[config.mk]
export PLATFORM = asap7
export DESIGN_NAME = approx_mul_pipe
export DESIGN_NICKNAME = d
export VERILOG_FILES = /design/src/rtl/approx_mul_pkg.sv /design/src/rtl/approx_pp_merge.sv /design/src/rtl/approx_mul_pipe.sv
export SDC_FILE = /design/constraint.sdc
export NUM_CORES = 1
export LEC_CHECK = 0
export BUFFER_PORTS_ARGS = -buffer_cell BUFx2_ASAP7_75t_R
export CAP_MARGIN = 20
export CORE_UTILIZATION = 45
export CORNER = TC
export DETAILED_ROUTE_END_ITERATION = 10
export PLACE_DENSITY = 0.75
export SETUP_SLACK_MARGIN = 20.0
export SYNTH_ARGS = -nofsm -noshare
export SYNTH_HDL_FRONTEND = slang
export SYNTH_SLANG_ARGS = --single-unit
[constraint.sdc]
# times in ps, capacitances in fF
create_clock -name clk -period 995 [get_ports clk]
set_input_delay 149.25 -clock clk [delete_from_list [all_inputs] [get_ports clk]]
set_output_delay 149.25 -clock clk [all_outputs]
set_load 5 [all_outputs]
[src/rtl/approx_mul_pkg.sv]
// Shared constants and the bit-accurate reference model for the approximate multiplier.
package approx_mul_pkg;

  localparam int unsigned MAX_W           = 32;
  localparam int unsigned DEF_APPROX_ROWS = 6;
  localparam int unsigned N_PAIRS         = DEF_APPROX_ROWS / 2;
  localparam int unsigned HAS_ODD         = DEF_APPROX_ROWS % 2;

  function automatic int unsigned n_pairs(input int unsigned l);
    return l / 2;
  endfunction

  function automatic int unsigned has_odd(input int unsigned l);
    return l % 2;
  endfunction

  // Row 0 is the exact upper sum, then one row per merged pair, then the unpaired row.
  function automatic int unsigned num_rows(input int unsigned l);
    return n_pairs(l) + has_odd(l) + 1;
  endfunction

  // Column-by-column model of the product for operand width w and l approximated rows.
  function automatic logic [2*MAX_W-1:0] approx_ref(input logic [MAX_W-1:0] x,
                                                     input logic [MAX_W-1:0] y,
                                                     input logic             exact,
                                                     input int               w,
                                                     input int               l);
    logic [2*MAX_W-1:0] acc;
    logic               b0;
    logic               b1;
    acc = '0;
    for (int i = 0; i < w; i++) begin
      if (exact || i >= l || ((l % 2 == 1) && i == l - 1)) begin
        if (x[i]) acc = acc + ({{MAX_W{1'b0}}, y} << i);
      end
    end
    if (!exact) begin
      for (int k = 0; k < l / 2; k++) begin
        for (int c = 2 * k; c <= 2 * k + w; c++) begin
          b0 = 1'b0;
          b1 = 1'b0;
          if (c - 2 * k < w) b0 = x[2*k] & y[c-2*k];
          if (c - 2 * k - 1 >= 0 && c - 2 * k - 1 < w) b1 = x[2*k+1] & y[c-2*k-1];
          if (b0 | b1) acc = acc + ({{(2*MAX_W-1){1'b0}}, 1'b1} << c);
        end
      end
    end
    if (w < MAX_W) acc = acc & (({{(2*MAX_W-1){1'b0}}, 1'b1} << (2 * w)) - 1);
    return acc;
  endfunction

endpackage

[src/rtl/approx_pp_merge.sv]
// Combinational partial-product stage: exact upper sum, pair-merged low rows, unpaired row.
module approx_pp_merge
  import approx_mul_pkg::*;
#(
  parameter int unsigned WIDTH       = 8,
  parameter int unsigned APPROX_ROWS = 6
) (
  input  logic [WIDTH-1:0]                                x,
  input  logic [WIDTH-1:0]                                y,
  input  logic                                            exact,
  output logic [num_rows(APPROX_ROWS)-1:0][2*WIDTH-1:0]   rows
);

  localparam int unsigned ZW       = 2 * WIDTH;
  localparam int unsigned NumPairs = n_pairs(APPROX_ROWS);
  localparam int unsigned HasOdd   = has_odd(APPROX_ROWS);

  logic [ZW-1:0] y_ext;
  assign y_ext = ZW'(y);

  assign rows[0] = (y_ext * ZW'(x >> APPROX_ROWS)) << APPROX_ROWS;

  for (genvar k = 0; k < NumPairs; k++) begin : g_pair
    logic [ZW-1:0] lo;
    logic [ZW-1:0] hi;
    assign lo = y_ext & {ZW{x[2*k]}};
    assign hi = (y_ext & {ZW{x[2*k+1]}}) << 1;
    // Exact beats add the pair; approximate beats OR it and lose the carries.
    assign rows[k+1] = (exact ? (lo + hi) : (lo | hi)) << (2 * k);
  end

  if (HasOdd != 0) begin : g_odd
    assign rows[NumPairs+1] = (y_ext & {ZW{x[APPROX_ROWS-1]}}) << (APPROX_ROWS - 1);
  end

endmodule

[src/rtl/approx_mul_pipe.sv]
// Pipelined approximate/exact unsigned multiplier with valid/ready stream and sideband tag.
module approx_mul_pipe
  import approx_mul_pkg::*;
#(
  parameter int unsigned WIDTH       = 8,
  parameter int unsigned APPROX_ROWS = 6,
  parameter int unsigned STAGES      = 2,
  parameter int unsigned TAG_W       = 4,
  parameter int unsigned CNT_W       = 16
) (
  input  logic               clk,
  input  logic               rst,
  input  logic               in_valid,
  output logic               in_ready,
  input  logic [WIDTH-1:0]   x,
  input  logic [WIDTH-1:0]   y,
  input  logic               exact,
  input  logic [TAG_W-1:0]   in_tag,
  output logic               out_valid,
  input  logic               out_ready,
  output logic [2*WIDTH-1:0] z,
  output logic [TAG_W-1:0]   out_tag,
  output logic [CNT_W-1:0]   approx_cnt
);

  localparam int unsigned ZW    = 2 * WIDTH;
  localparam int unsigned NRows = num_rows(APPROX_ROWS);

  logic [NRows-1:0][ZW-1:0] rows;
  logic [STAGES-1:0]        valid_q;
  logic [STAGES-1:0]        can_load;
  logic [STAGES-1:0]        stage_in_valid;
  logic [TAG_W-1:0]         tag_q  [STAGES];
  logic [TAG_W-1:0]         tag_in [STAGES];
  logic [CNT_W-1:0]         cnt_q;
  logic                     in_fire;

  approx_pp_merge #(
    .WIDTH      (WIDTH),
    .APPROX_ROWS(APPROX_ROWS)
  ) u_merge (
    .x    (x),
    .y    (y),
    .exact(exact),
    .rows (rows)
  );

  // A stage can load if any stage at or after it is empty, or the output drains.
  always_comb begin
    logic full;
    can_load = '0;
    for (int k = 0; k < int'(STAGES); k++) begin
      full = 1'b1;
      for (int j = k; j < int'(STAGES); j++) full = full & valid_q[j];
      can_load[k] = out_ready | ~full;
    end
  end

  assign in_ready = can_load[0];
  assign in_fire  = in_valid & in_ready;

  for (genvar k = 0; k < STAGES; k++) begin : g_link
    if (k == 0) begin : g_first
      assign stage_in_valid[k] = in_valid;
      assign tag_in[k]         = in_tag;
    end else begin : g_next
      assign stage_in_valid[k] = valid_q[k-1];
      assign tag_in[k]         = tag_q[k-1];
    end
  end

  always_ff @(posedge clk or posedge rst) begin
    if (rst) begin
      valid_q <= '0;
      for (int k = 0; k < int'(STAGES); k++) tag_q[k] <= '0;
    end else begin
      for (int k = 0; k < int'(STAGES); k++) begin
        if (can_load[k]) begin
          valid_q[k] <= stage_in_valid[k];
          if (stage_in_valid[k]) tag_q[k] <= tag_in[k];
        end
      end
    end
  end

  if (STAGES == 1) begin : g_single
    logic [ZW-1:0] sum;
    logic [ZW-1:0] sum_q;

    always_comb begin
      sum = '0;
      for (int r = 0; r < int'(NRows); r++) sum = sum + rows[r];
    end

    always_ff @(posedge clk or posedge rst) begin
      if (rst) begin
        sum_q <= '0;
      end else if (in_fire) begin
        sum_q <= sum;
      end
    end

    assign z = sum_q;
  end else begin : g_multi
    logic [NRows-1:0][ZW-1:0] rows_q;
    logic [ZW-1:0]            acc;
    logic [ZW-1:0]            acc_q [STAGES-1];

    always_comb begin
      acc = '0;
      for (int r = 0; r < int'(NRows); r++) acc = acc + rows_q[r];
    end

    always_ff @(posedge clk or posedge rst) begin
      if (rst) begin
        rows_q <= '0;
        for (int j = 0; j < int'(STAGES) - 1; j++) acc_q[j] <= '0;
      end else begin
        if (in_fire) rows_q <= rows;
        if (can_load[1] && valid_q[0]) acc_q[0] <= acc;
        for (int j = 1; j < int'(STAGES) - 1; j++) begin
          if (can_load[j+1] && valid_q[j]) acc_q[j] <= acc_q[j-1];
        end
      end
    end

    assign z = acc_q[STAGES-2];
  end

  always_ff @(posedge clk or posedge rst) begin
    if (rst) begin
      cnt_q <= '0;
    end else if (in_fire && !exact && !(&cnt_q)) begin
      cnt_q <= cnt_q + CNT_W'(1);
    end
  end

  assign out_valid  = valid_q[STAGES-1];
  assign out_tag    = tag_q[STAGES-1];
  assign approx_cnt = cnt_q;

endmodule

# Word level (Yosys, flattened, before mapping)
# Cells that the tools add are included.
# op_classes
addsub	7
n_mul	1
muxes	3
n_bitwise	15
n_reduce_logical	8
# ops
cell	count
16-bit adder	4
16-bit by 1-bit adder with 16-bit output (second input constant)	1
8-bit by 16-bit bitwise AND with 16-bit output	1
16-bit two-way mux	1
16-bit OR	1
16-bit AND reduction	1
8-bit by 15-bit bitwise AND with 15-bit output	1
14-bit adder	1
8-bit by 14-bit bitwise AND with 14-bit output	1
14-bit two-way mux	1
14-bit OR	1
8-bit by 13-bit bitwise AND with 13-bit output	1
12-bit adder	1
8-bit by 12-bit bitwise AND with 12-bit output	1
12-bit two-way mux	1
12-bit OR	1
8-bit by 11-bit bitwise AND with 11-bit output	1
8-bit by 2-bit multiplier with 10-bit output	1
2-bit AND reduction	2
1-bit logical AND	3
1-bit bitwise AND	2
1-bit zero test	2
1-bit NOT	2
1-bit OR	2
# word_totals
ff_bits	94
inputBits	25
out_inout_bits	38
wordCells	44

# Depth between registers and ports, before layout
# Gate-level depths: netlist (run 1).
# logic_depth
ltp_word	6
depth_mapped	16

# By module
# A second synthesis (run 1) with hierarchy kept.
# unflattened
cells_unflattened	969
hier_area_um2	124.338
# modules_own_cells
mod	n_inst	cells_per_inst	area_each_um2
approx_mul_pipe	1	631	90.556
approx_pp_merge	1	338	33.782

# Least setup slack after synthesis (run 1)
# Ideal clock, no wire load.
# synth_path
path_type	input -> register
start	input port y[0]
end	register g_multi.rows_q[59] in the netlist's numbering
setup_ps	28.5
t_arrival_ps	521.6
slack_ps	444.9
stages	16
n_path_buf	2
cell_sequence	BUFx2 BUFx2 AO21x1 AND3x1 FAx1 INVx1 FAx1 INVx1 FAx1 INVx1 FAx1 XNOR2x2 NOR2x1 AO21x1 AO221x1 OAI21x1
# synth_between
elab_chain_cells	3
word_cells_on_any_way	4
classes_between	add/sub: 1; mux: 1; bitwise: 2
# synth_rtl
item	line_no	text
start: declaration	approx_mul_pipe.sv:16	input logic [WIDTH-1:0] y,
8-bit by 12-bit bitwise AND with 12-bit output / 8-bit by 11-bit bitwise AND with 11-bit output (equally long branches)	approx_pp_merge.sv:26, approx_pp_merge.sv:27	
12-bit adder *	approx_pp_merge.sv:29	assign rows[k+1] = (exact ? (lo + hi) : (lo | hi)) << (2 * k);
12-bit two-way mux *	approx_pp_merge.sv:29	
end signal: assignment	approx_mul_pipe.sv:119	if (in_fire) rows_q <= rows;
end: declaration	approx_mul_pipe.sv:105	logic [NRows-1:0][ZW-1:0] rows_q;
# Mark *: on every way between the ends. The rest lies on a longest branch, timed or not.
# A chain may end at the register's enable or synchronous reset.

# Worst setup path after layout (run 1)
# layout_path
start	register g_multi.rows_q[23] in the netlist's numbering
end	register g_multi.acc_q, in the netlist z[12]
# layout_between
elab_chain_cells	3
# layout_rtl
item	line_no	text
16-bit adder (3 in a row)	approx_mul_pipe.sv:111	for (int r = 0; r < int'(NRows); r++) acc = acc + rows_q[r];
end signal: indexed assignment	approx_mul_pipe.sv:122	if (can_load[j+1] && valid_q[j]) acc_q[j] <= acc_q[j-1];
end: declaration	approx_mul_pipe.sv:107	logic [ZW-1:0] acc_q [STAGES-1];
# Every way passes these cells.

==> results of run 1 <==
## registers in the layout, indices dropped and copies added, names as in the netlist
register and cells:
tag_in 4, g_multi.rows_q 40, valid_q 2, approx_cnt 16
out_tag 4, z 16
## kinds of logic after synthesis
logic type,synth area share
DFF,0.365
adders and majority gates,0.0844
other,0.000514
buffers and inverters,0.0878
AOI/OAI and AO/OA,0.172
and+or+nand+nor,0.203
xor gates and xnor gates,0.0868
## worst paths after layout
check	cells after the start	startpoint	to
max	11	g_multi.rows_q[23]	z[12]
min	1	g_multi.rows_q[53]	g_multi.rows_q[53]
max reg2reg	11	g_multi.rows_q[23]	z[12]
min reg2reg	1	g_multi.rows_q[53]	g_multi.rows_q[53]
max in group asynchronous	3	rst	g_multi.rows_q[23]
min in group asynchronous	2	rst	out_tag[3]
## routing by layer
metal / vias to the layer above / track usage
M1: 2159 / -
M2: 3081 / 0.188
M3: 319 / 0.144
M4: 46 / 0.0195
M5: 0 / 0.0221
M6: 0 / 0
M7: - / 0
## per-stage QoR
stage                     instance area, sq um  cells   util
after floorplan                           88.7    720      -
after global placement                    93.9    851  0.507
after detailed placement                  93.9    851  0.507
after CTS                                 95.7    867  0.517
after global routing                      95.7    867  0.517
final                                     95.7    867  0.517
## synthesized netlist by cell type
master | number | share of area
OR3x1 | 29 | 0.030
AOI21x1 | 13 | 0.018
BUFx2 | 33 | 0.028
AO32x1 | 3 | 0.0041
OR2x2 | 9 | 0.0092
NAND2x1 | 38 | 0.039
OA222x2 | 1 | 0.0021
OA31x2 | 2 | 0.0051
TIEHIx1 | 1 | 0.00051
DFFASRHQNx1 | 82 | 0.37
OR2x4 | 2 | 0.0027
AOI22x1 | 7 | 0.012
OR4x1 | 7 | 0.0084
XNOR2x1 | 1 | 0.0021
OA211x2 | 18 | 0.025
AOI211x1 | 1 | 0.0021
OR5x1 | 4 | 0.0055
AND5x1 | 3 | 0.0041
AO221x1 | 5 | 0.0086
AND4x1 | 6 | 0.0072
XNOR2x2 | 37 | 0.070
MAJx2 | 5 | 0.0077
INVx1 | 116 | 0.060
AND3x1 | 28 | 0.029
AND2x2 | 56 | 0.058
OAI21x1 | 15 | 0.021
XOR2x2 | 8 | 0.015
OA22x2 | 1 | 0.0017
NOR3x1 | 1 | 0.0019
FAx1 | 32 | 0.077
AO21x1 | 34 | 0.035
OA21x2 | 32 | 0.038
NOR2x1 | 9 | 0.0092
## layout make-up
type | count | area share
clock buffer | 13 | 0.0168
clock inverter | 3 | 0.00228
inverter | 116 | 0.0532
multi-input combinational | 407 | 0.486
sequential | 82 | 0.325
tap | 100 | 0.0305
tie | 82 | 0.0375
timing repair buffer | 64 | 0.0490
## power by group
group	internal [W]	switching, W
logic	0.000127	0.000128
registers	0.000114	0.0000162
clock network	0.0000310	0.0000333
total	0.000272	0.000177
## cell usage in the layout (no fill, tap or decap), types with 13 or more instances in the layout
cell,n
AND2x2,56
AND3x1,28
AO21x1,34
AOI21x1,13
BUFx2,63
DFFASRHQNx1,82
FAx1,32
INVx1,115
NAND2x1,38
OA211x2,18
OA21x2,32
OAI21x1,15
OR3x1,29
TIEHIx1,82
XNOR2x2,37
==> flow_summary.toml, run 1 <==
[route]
first_iter_violations = 172
drt-total-wl_um = 1480
topRoutingLayerUsed = "M5"
drcViolationCount = 0
num_vias = 5605
wl_m3_um = 699
vias_per_cell = 6.46
wl_m4_um = 148
wl_per_cell_um = 1.70
drt-m2-wl_um = 585
drt_first_pass_iters = 4
ant_nets = 0

[worst_setup_path]
crit_path_end_kind = "register"
critPathSlowestCell = "FAx1"
crit_type = "reg2reg"
path_delay_family = "adder cells"
crit_buf_inv = 2
cp_cell_sequence = "INVx1 -> FAx1 -> INVx1 -> FAx1 -> OR2x2 -> AO221x1 -> OA31x2 -> OA211x2 -> OR5x1 -> XOR2x2 -> OA21x2"
slowest_delay_ps = 111
cp_max_fo = 6
start_kind = "register"
cp.arrival_ps = 583
ff2ff_setup_slack_ps = 458
cp.required_ps = 1042

[floorplan]
dieArea_sq_um = 248
start_util = 0.460
die_y_um = 15.8
io_pins = 63
die_x_um = 15.8
coreArea_sq_um = 185
num_rows = 50

[power_and_ir_drop]
p_leak_nw = 61.7
p_per_area_nw_per_um2 = 4690
max-vdd-ir-drop_uv = 1440
totalPowerFinal_w = 0.000449

[place]
io_buffers = 62
pre_cts_ws_ps = 424
gp_congestion = 0.536
hpwl_um = 1130

[layout]
area_delta_synth_final_pct = 12.4
layout-drive-gt1-share = 0.329
regArea_sq_um = 31.1
antennaDiodeCount = 0
multi_input_area_sq_um = 46.5
fillers = 1057
fin_nets = 819

[timing]
max_freq_mhz = 1860
hold_violations = 0
rsz0062_at_grt = "no"
fin_skew_ps = 4.15
tns_ps = 0
period_needed_ps = 537
setup_viol = 0
holdWs_ps = 56.4
finalMaxSlewViolations = 0
fin_crit_sh = 0.539
worst_slack_ps = 458
tightestPinTransition_ps = 220
relSlewSlack = 0.314

[run_status]
status = "finished clean"

[worst_hold_path]
hold_path.class = "reg2reg"

[global_route]
first_global_vias = 5213
grt_first_pass_wirelength_um = 2460
grt_usage = 0.0761
grt_overflow = 0
grt_max_degree = 62

[cts]
clock_latency_ps = 64
cts_sinks = 82
clockBufferDepth = 2
cts_hold_buf = 0
cts_htree_levels = 3
post-cts-setup-buffers = 0
root_buffer = "BUFx4"
cts_tree = "done"
ctsResizeCount = 0
cts_buffers = 9
clk_pin_slew_ps = 24

[logic_synthesis]
synth-seq-cells = 82
synth_seq_area_share = 0.365
synth.cell_area_sq_um = 85.1
synth.avg_cell_area_sq_um = 0.133
yosys_warnings = 1
synthDistinctLibCells = 33
syn_inst = 639

[job]
max-cap-violations = 0
Note: power is estimated with default switching activity, not from simulation.
==> run 2, diff against run 1 <==
- clock period: 995 -> 500 ps (I/O delays scaled with it)
==> flow_summary.toml, run 2 (synthesized netlist as in run 1, its figures left out) <==
[layout]
largest_register_ffs = 40
layout_commonest_cell = "INVx1"
fin_nets = 849
largest_register = "g_multi.rows_q"
area_delta_synth_final_pct = 15.3
mostFrequentLayoutCells = "INVx1, DFFASRHQNx1, TIEHIx1, BUFx2, AND2x2"
regArea_sq_um = 31.1
stdcell_count = 897
layout-drive-gt1-share = 0.358
fillers = 1059
multi_input_area_sq_um = 46.5
antennaDiodeCount = 0

[power_and_ir_drop]
p_sw_w = 0.000363
intPower_w = 0.000552
clkPwrFrac = 0.123
switching_share = 0.396
p_leak_nw = 64.8
comb_power_share = 0.593
p_per_area_nw_per_um2 = 9320
p_seq_frac = 0.283
max-vdd-ir-drop_uv = 3080

[floorplan]
start_util = 0.460
die_y_um = 15.8
coreArea_sq_um = 185
num_rows = 50
io_pins = 63
dieArea_sq_um = 248
die_x_um = 15.8

[cts]
root_buffer = "BUFx4"
cts_tree = "done"
cts_htree_levels = 3
clock_latency_ps = 66
clockBufferDepth = 2
cts_buffers = 9
clk_pin_slew_ps = 25
cts_sinks = 82

[job]
max-cap-violations = 0

[place]
gp_congestion = 0.546
io_buffers = 62
hpwl_um = 1170
place_inst = 862

[worst_setup_path]
cp.arrival_ps = 527
cp.required_ps = 549
worst-r2r-cell-count = 11
crit_type = "reg2reg"
crit_start = "g_multi.rows_q[8]"
reg2reg_to = "z[12]"
start_kind = "register"
cp_max_fo = 6
crit_path_end_kind = "register"
reg2reg_from = "g_multi.rows_q[8]"
crit_end = "z[12]"
ff2ff_setup_slack_ps = 22

[worst_hold_path]
hold_path.class = "in2reg"
min_from = "out_ready"

[global_route]
first_global_vias = 5366
grt_first_pass_wirelength_um = 2500
grt_max_degree = 52
grt_overflow = 0
grt_usage = 0.0768

[route]
ant_nets = 0
wl_per_cell_um = 1.69
num_vias = 5777
vias_per_cell = 6.44
drt-total-wl_um = 1520
drcViolationCount = 0
first_iter_violations = 86
drt_first_pass_iters = 4

[timing]
fin_skew_ps = 5.09
rsz0062_at_grt = "yes"
tightestPinTransition_ps = 202
fin_crit_sh = 0.956
finalMaxSlewViolations = 0
relSlewSlack = 0.368
setup_viol = 0
max_freq_mhz = 2090
hold_violations = 0
period_needed_ps = 478
tns_ps = 0

[run_status]
status = "finished clean"
## run 2: cell count changes in the layout (fill, tap and decap cells not counted), moves of 3 or more
cell,before,now
BUFx3,2,31
INVx2,1,4
INVx1,115,112
BUFx10,3,0
## run 2: critical path, cell delays in order (launching register included)
cell and delay, ps:
DFFASRHQNx1 63, INVx2 16, FAx1 49, INVx1 17, FAx1 76, BUFx3 31, AO221x1 32, OA31x2 31
OA211x2 36, OR5x1 52, XOR2x2 38, OA21x2 20
## run 2: layout make-up
class,instances,share of cell area
Clock inverter,4,0.00327
Sequential cell,82,0.317
Clock buffer,12,0.0126
Multi-Input combinational cell,407,0.474
Tie cell,82,0.0365
Inverter,116,0.0523
Timing Repair Buffer,94,0.0751
Tap cell,100,0.0297
## run 2: stage by stage
stage	hold WS [ps]	total power, W	instance area (sq um)	setup WS [ps]	utilization
final	19.6	0.000915	98.2	21.9	0.530
after global routing	16.3	0.000954	98.2	-2.22	0.530
after CTS	18.6	0.000902	97.1	18.2	0.524
after detailed placement	58.1	0.000783	94.9	10.2	0.513
after global placement	56.6	0.000778	94.9	16.7	0.513
after floorplan	54.8	0.000709	88.7	5.01	-
## run 2: power by group through the flow
stage / Clock, W / Combinational [W] / Sequential [W]
after CTS: 0.000115 / 0.000528 / 0.000260
after global routing: 0.000121 / 0.000571 / 0.000263
after floorplan: 0 / 0.000448 / 0.000261
after global placement: 0 / 0.000514 / 0.000264
final: 0.000113 / 0.000543 / 0.000259
after detailed placement: 0 / 0.000518 / 0.000265
## run 2: per-layer routing
| layer | up-vias | track usage | wire (um) |
|---|---|---|---|
| M7 | - | 0 | 0 |
| M3 | 306 | 0.149 | 737 |
| M5 | 0 | 0.0224 | 44 |
| M2 | 3211 | 0.183 | 580 |
| M1 | 2218 | - | - |
| M4 | 42 | 0.0224 | 158 |
| M6 | 0 | 0 | 0 |
## run 2: repair_timing
action,in CTS,in global routing
hold buffers,0,0
resized for setup,1,2
setup buffers,7,12
endpoints found under the hold margin,0,0
pin swaps,8,12
endpoints found under the setup margin,3,4
gates cloned,0,0
## run 2: worst min-delay path by stage
stage / to / slack, ps / depth (start not counted)
after global routing: valid_q[1] / 16 / 2
after global placement: g_multi.rows_q[53] / 57 / 1
after floorplan: g_multi.rows_q[53] / 55 / 1
after CTS: valid_q[1] / 19 / 2
after detailed placement: g_multi.rows_q[53] / 58 / 1
final: valid_q[1] / 20 / 2
==> run 3, diff against run 2 <==
- RECOVER_POWER: unset -> 25
==> flow_summary.toml, run 3 (synthesized netlist as in run 1, its figures left out) <==
[timing]
tns_ps = 0
rsz0062_at_grt = "yes"
fin_skew_ps = 5.09
setup_viol = 0
period_needed_ps = 478
fin_crit_sh = 0.956
max_freq_mhz = 2090
finalMaxSlewViolations = 45
tightestPinTransition_ps = 374
hold_violations = 0
relSlewSlack = -0.170

[power_and_ir_drop]
p_per_area_nw_per_um2 = 9320
totalPowerFinal_w = 0.000915
p_leak_nw = 64.7
max-vdd-ir-drop_uv = 3080
switching_share = 0.396
clkPwrFrac = 0.123
p_sw_w = 0.000363
comb_power_share = 0.593
p_seq_frac = 0.284
intPower_w = 0.000553

[worst_hold_path]
hold_path.class = "in2reg"

[floorplan]
num_rows = 50
start_util = 0.460
dieArea_sq_um = 248
die_x_um = 15.8
coreArea_sq_um = 185
io_pins = 63
die_y_um = 15.8

[route]
drt-total-wl_um = 1520
drt_first_pass_iters = 4
first_iter_violations = 86
num_vias = 5777
vias_per_cell = 6.44
wl_per_cell_um = 1.69
ant_nets = 0
drcViolationCount = 0

[place]
place_inst = 862
gp_congestion = 0.546
io_buffers = 62
hpwl_um = 1170

[global_route]
grt_max_degree = 52
first_global_vias = 5366
grt_first_pass_wirelength_um = 2500
grt_usage = 0.0768
grt_overflow = 0

[worst_setup_path]
cp_max_fo = 6
cp.required_ps = 549
cp.arrival_ps = 527
ff2ff_setup_slack_ps = 22
start_kind = "register"
crit_type = "reg2reg"
crit_path_end_kind = "register"

[layout]
fin_nets = 849
fillers = 1059
mostFrequentLayoutCells = "INVx1, DFFASRHQNx1, TIEHIx1, BUFx2, AND2x2"
area_delta_synth_final_pct = 15.3
largest_register = "g_multi.rows_q"
layout-drive-gt1-share = 0.356
stdcell_count = 897
largest_register_ffs = 40
antennaDiodeCount = 0
layout_commonest_cell = "INVx1"

[cts]
cts_buffers = 9
cts_tree = "done"
cts_htree_levels = 3
root_buffer = "BUFx4"
clock_latency_ps = 66
cts_sinks = 82
clockBufferDepth = 2
cts_hold_buf = 0
clk_pin_slew_ps = 25

[run_status]
status = "complete, but fails checks"
violations = "max-slew violations"

[job]
max-cap-violations = 0
## run 3: final cells by class
cell class,count,area (sq um),share of cell area
repair buffers,94,7.36,0.0750
flip-flops and latches,82,31.1,0.317
tie cells,82,3.59,0.0365
clock inverters,4,0.321,0.00327
inverters,116,5.12,0.0521
clock buffers,12,1.24,0.0126
well taps,100,2.92,0.0297
multi-input cells,407,46.5,0.474
## run 3: worst paths after layout
kind | startpoint | end | depth (start not counted)
max in group asynchronous | rst | z[1] | 3
worst min-delay path | out_ready | valid_q[1] | 2
min in group asynchronous | rst | valid_q[0] | 2
worst max register to register | g_multi.rows_q[8] | z[12] | 11
worst max-delay path | g_multi.rows_q[8] | z[12] | 11
worst min register to register | g_multi.rows_q[23] | g_multi.rows_q[23] | 1
## run 3: worst max-delay path, stage by stage, from the launching register on
cell and delay, ps:
DFFASRHQNx1 63, INVx2 16, FAx1 49, INVx1 17, FAx1 76, BUFx3 31, AO221x1 32, OA31x2 31
OA211x2 36, OR5x1 52, XOR2x2 38, OA21x2 20
## run 3: routing by layer
layer / up-vias / track usage / wire length, um
M7: - / 0 / 0
M6: 0 / 0 / 0
M5: 0 / 0.0224 / 44
M4: 42 / 0.0224 / 158
M3: 306 / 0.149 / 737
M2: 3211 / 0.183 / 580
M1: 2218 / - / -
## run 3: metrics by stage
| step | hold slack, ps | util | area (sq um) | worst slack, ps |
|---|---|---|---|---|
| after floorplan | 54.8 | - | 88.7 | 5.01 |
| after global placement | 56.6 | 0.513 | 94.9 | 16.7 |
| after detailed placement | 58.1 | 0.513 | 94.9 | 10.2 |
| after CTS | 18.6 | 0.524 | 97.1 | 18.2 |
| after global routing | 16.3 | 0.530 | 98.2 | -2.22 |
| final | 19.6 | 0.530 | 98.2 | 21.9 |
## run 3: power by group through the flow
stage	clock, W	sequential, W	combinational, W
4_1_cts	0.000115	0.000260	0.000528
5_1_grt	0.000121	0.000263	0.000571
3_5_place_dp	0	0.000265	0.000518
6_report	0.000113	0.000260	0.000543
2_1_floorplan	0	0.000261	0.000448
3_3_place_gp	0	0.000264	0.000514
## run 3: what timing repair did
action / CTS / global route
setup buffers: 7 / 12
pin swaps: 8 / 12
setup endpoints to repair: 3 / 4
hold endpoints to repair: 0 / 0
resized for setup: 1 / 2
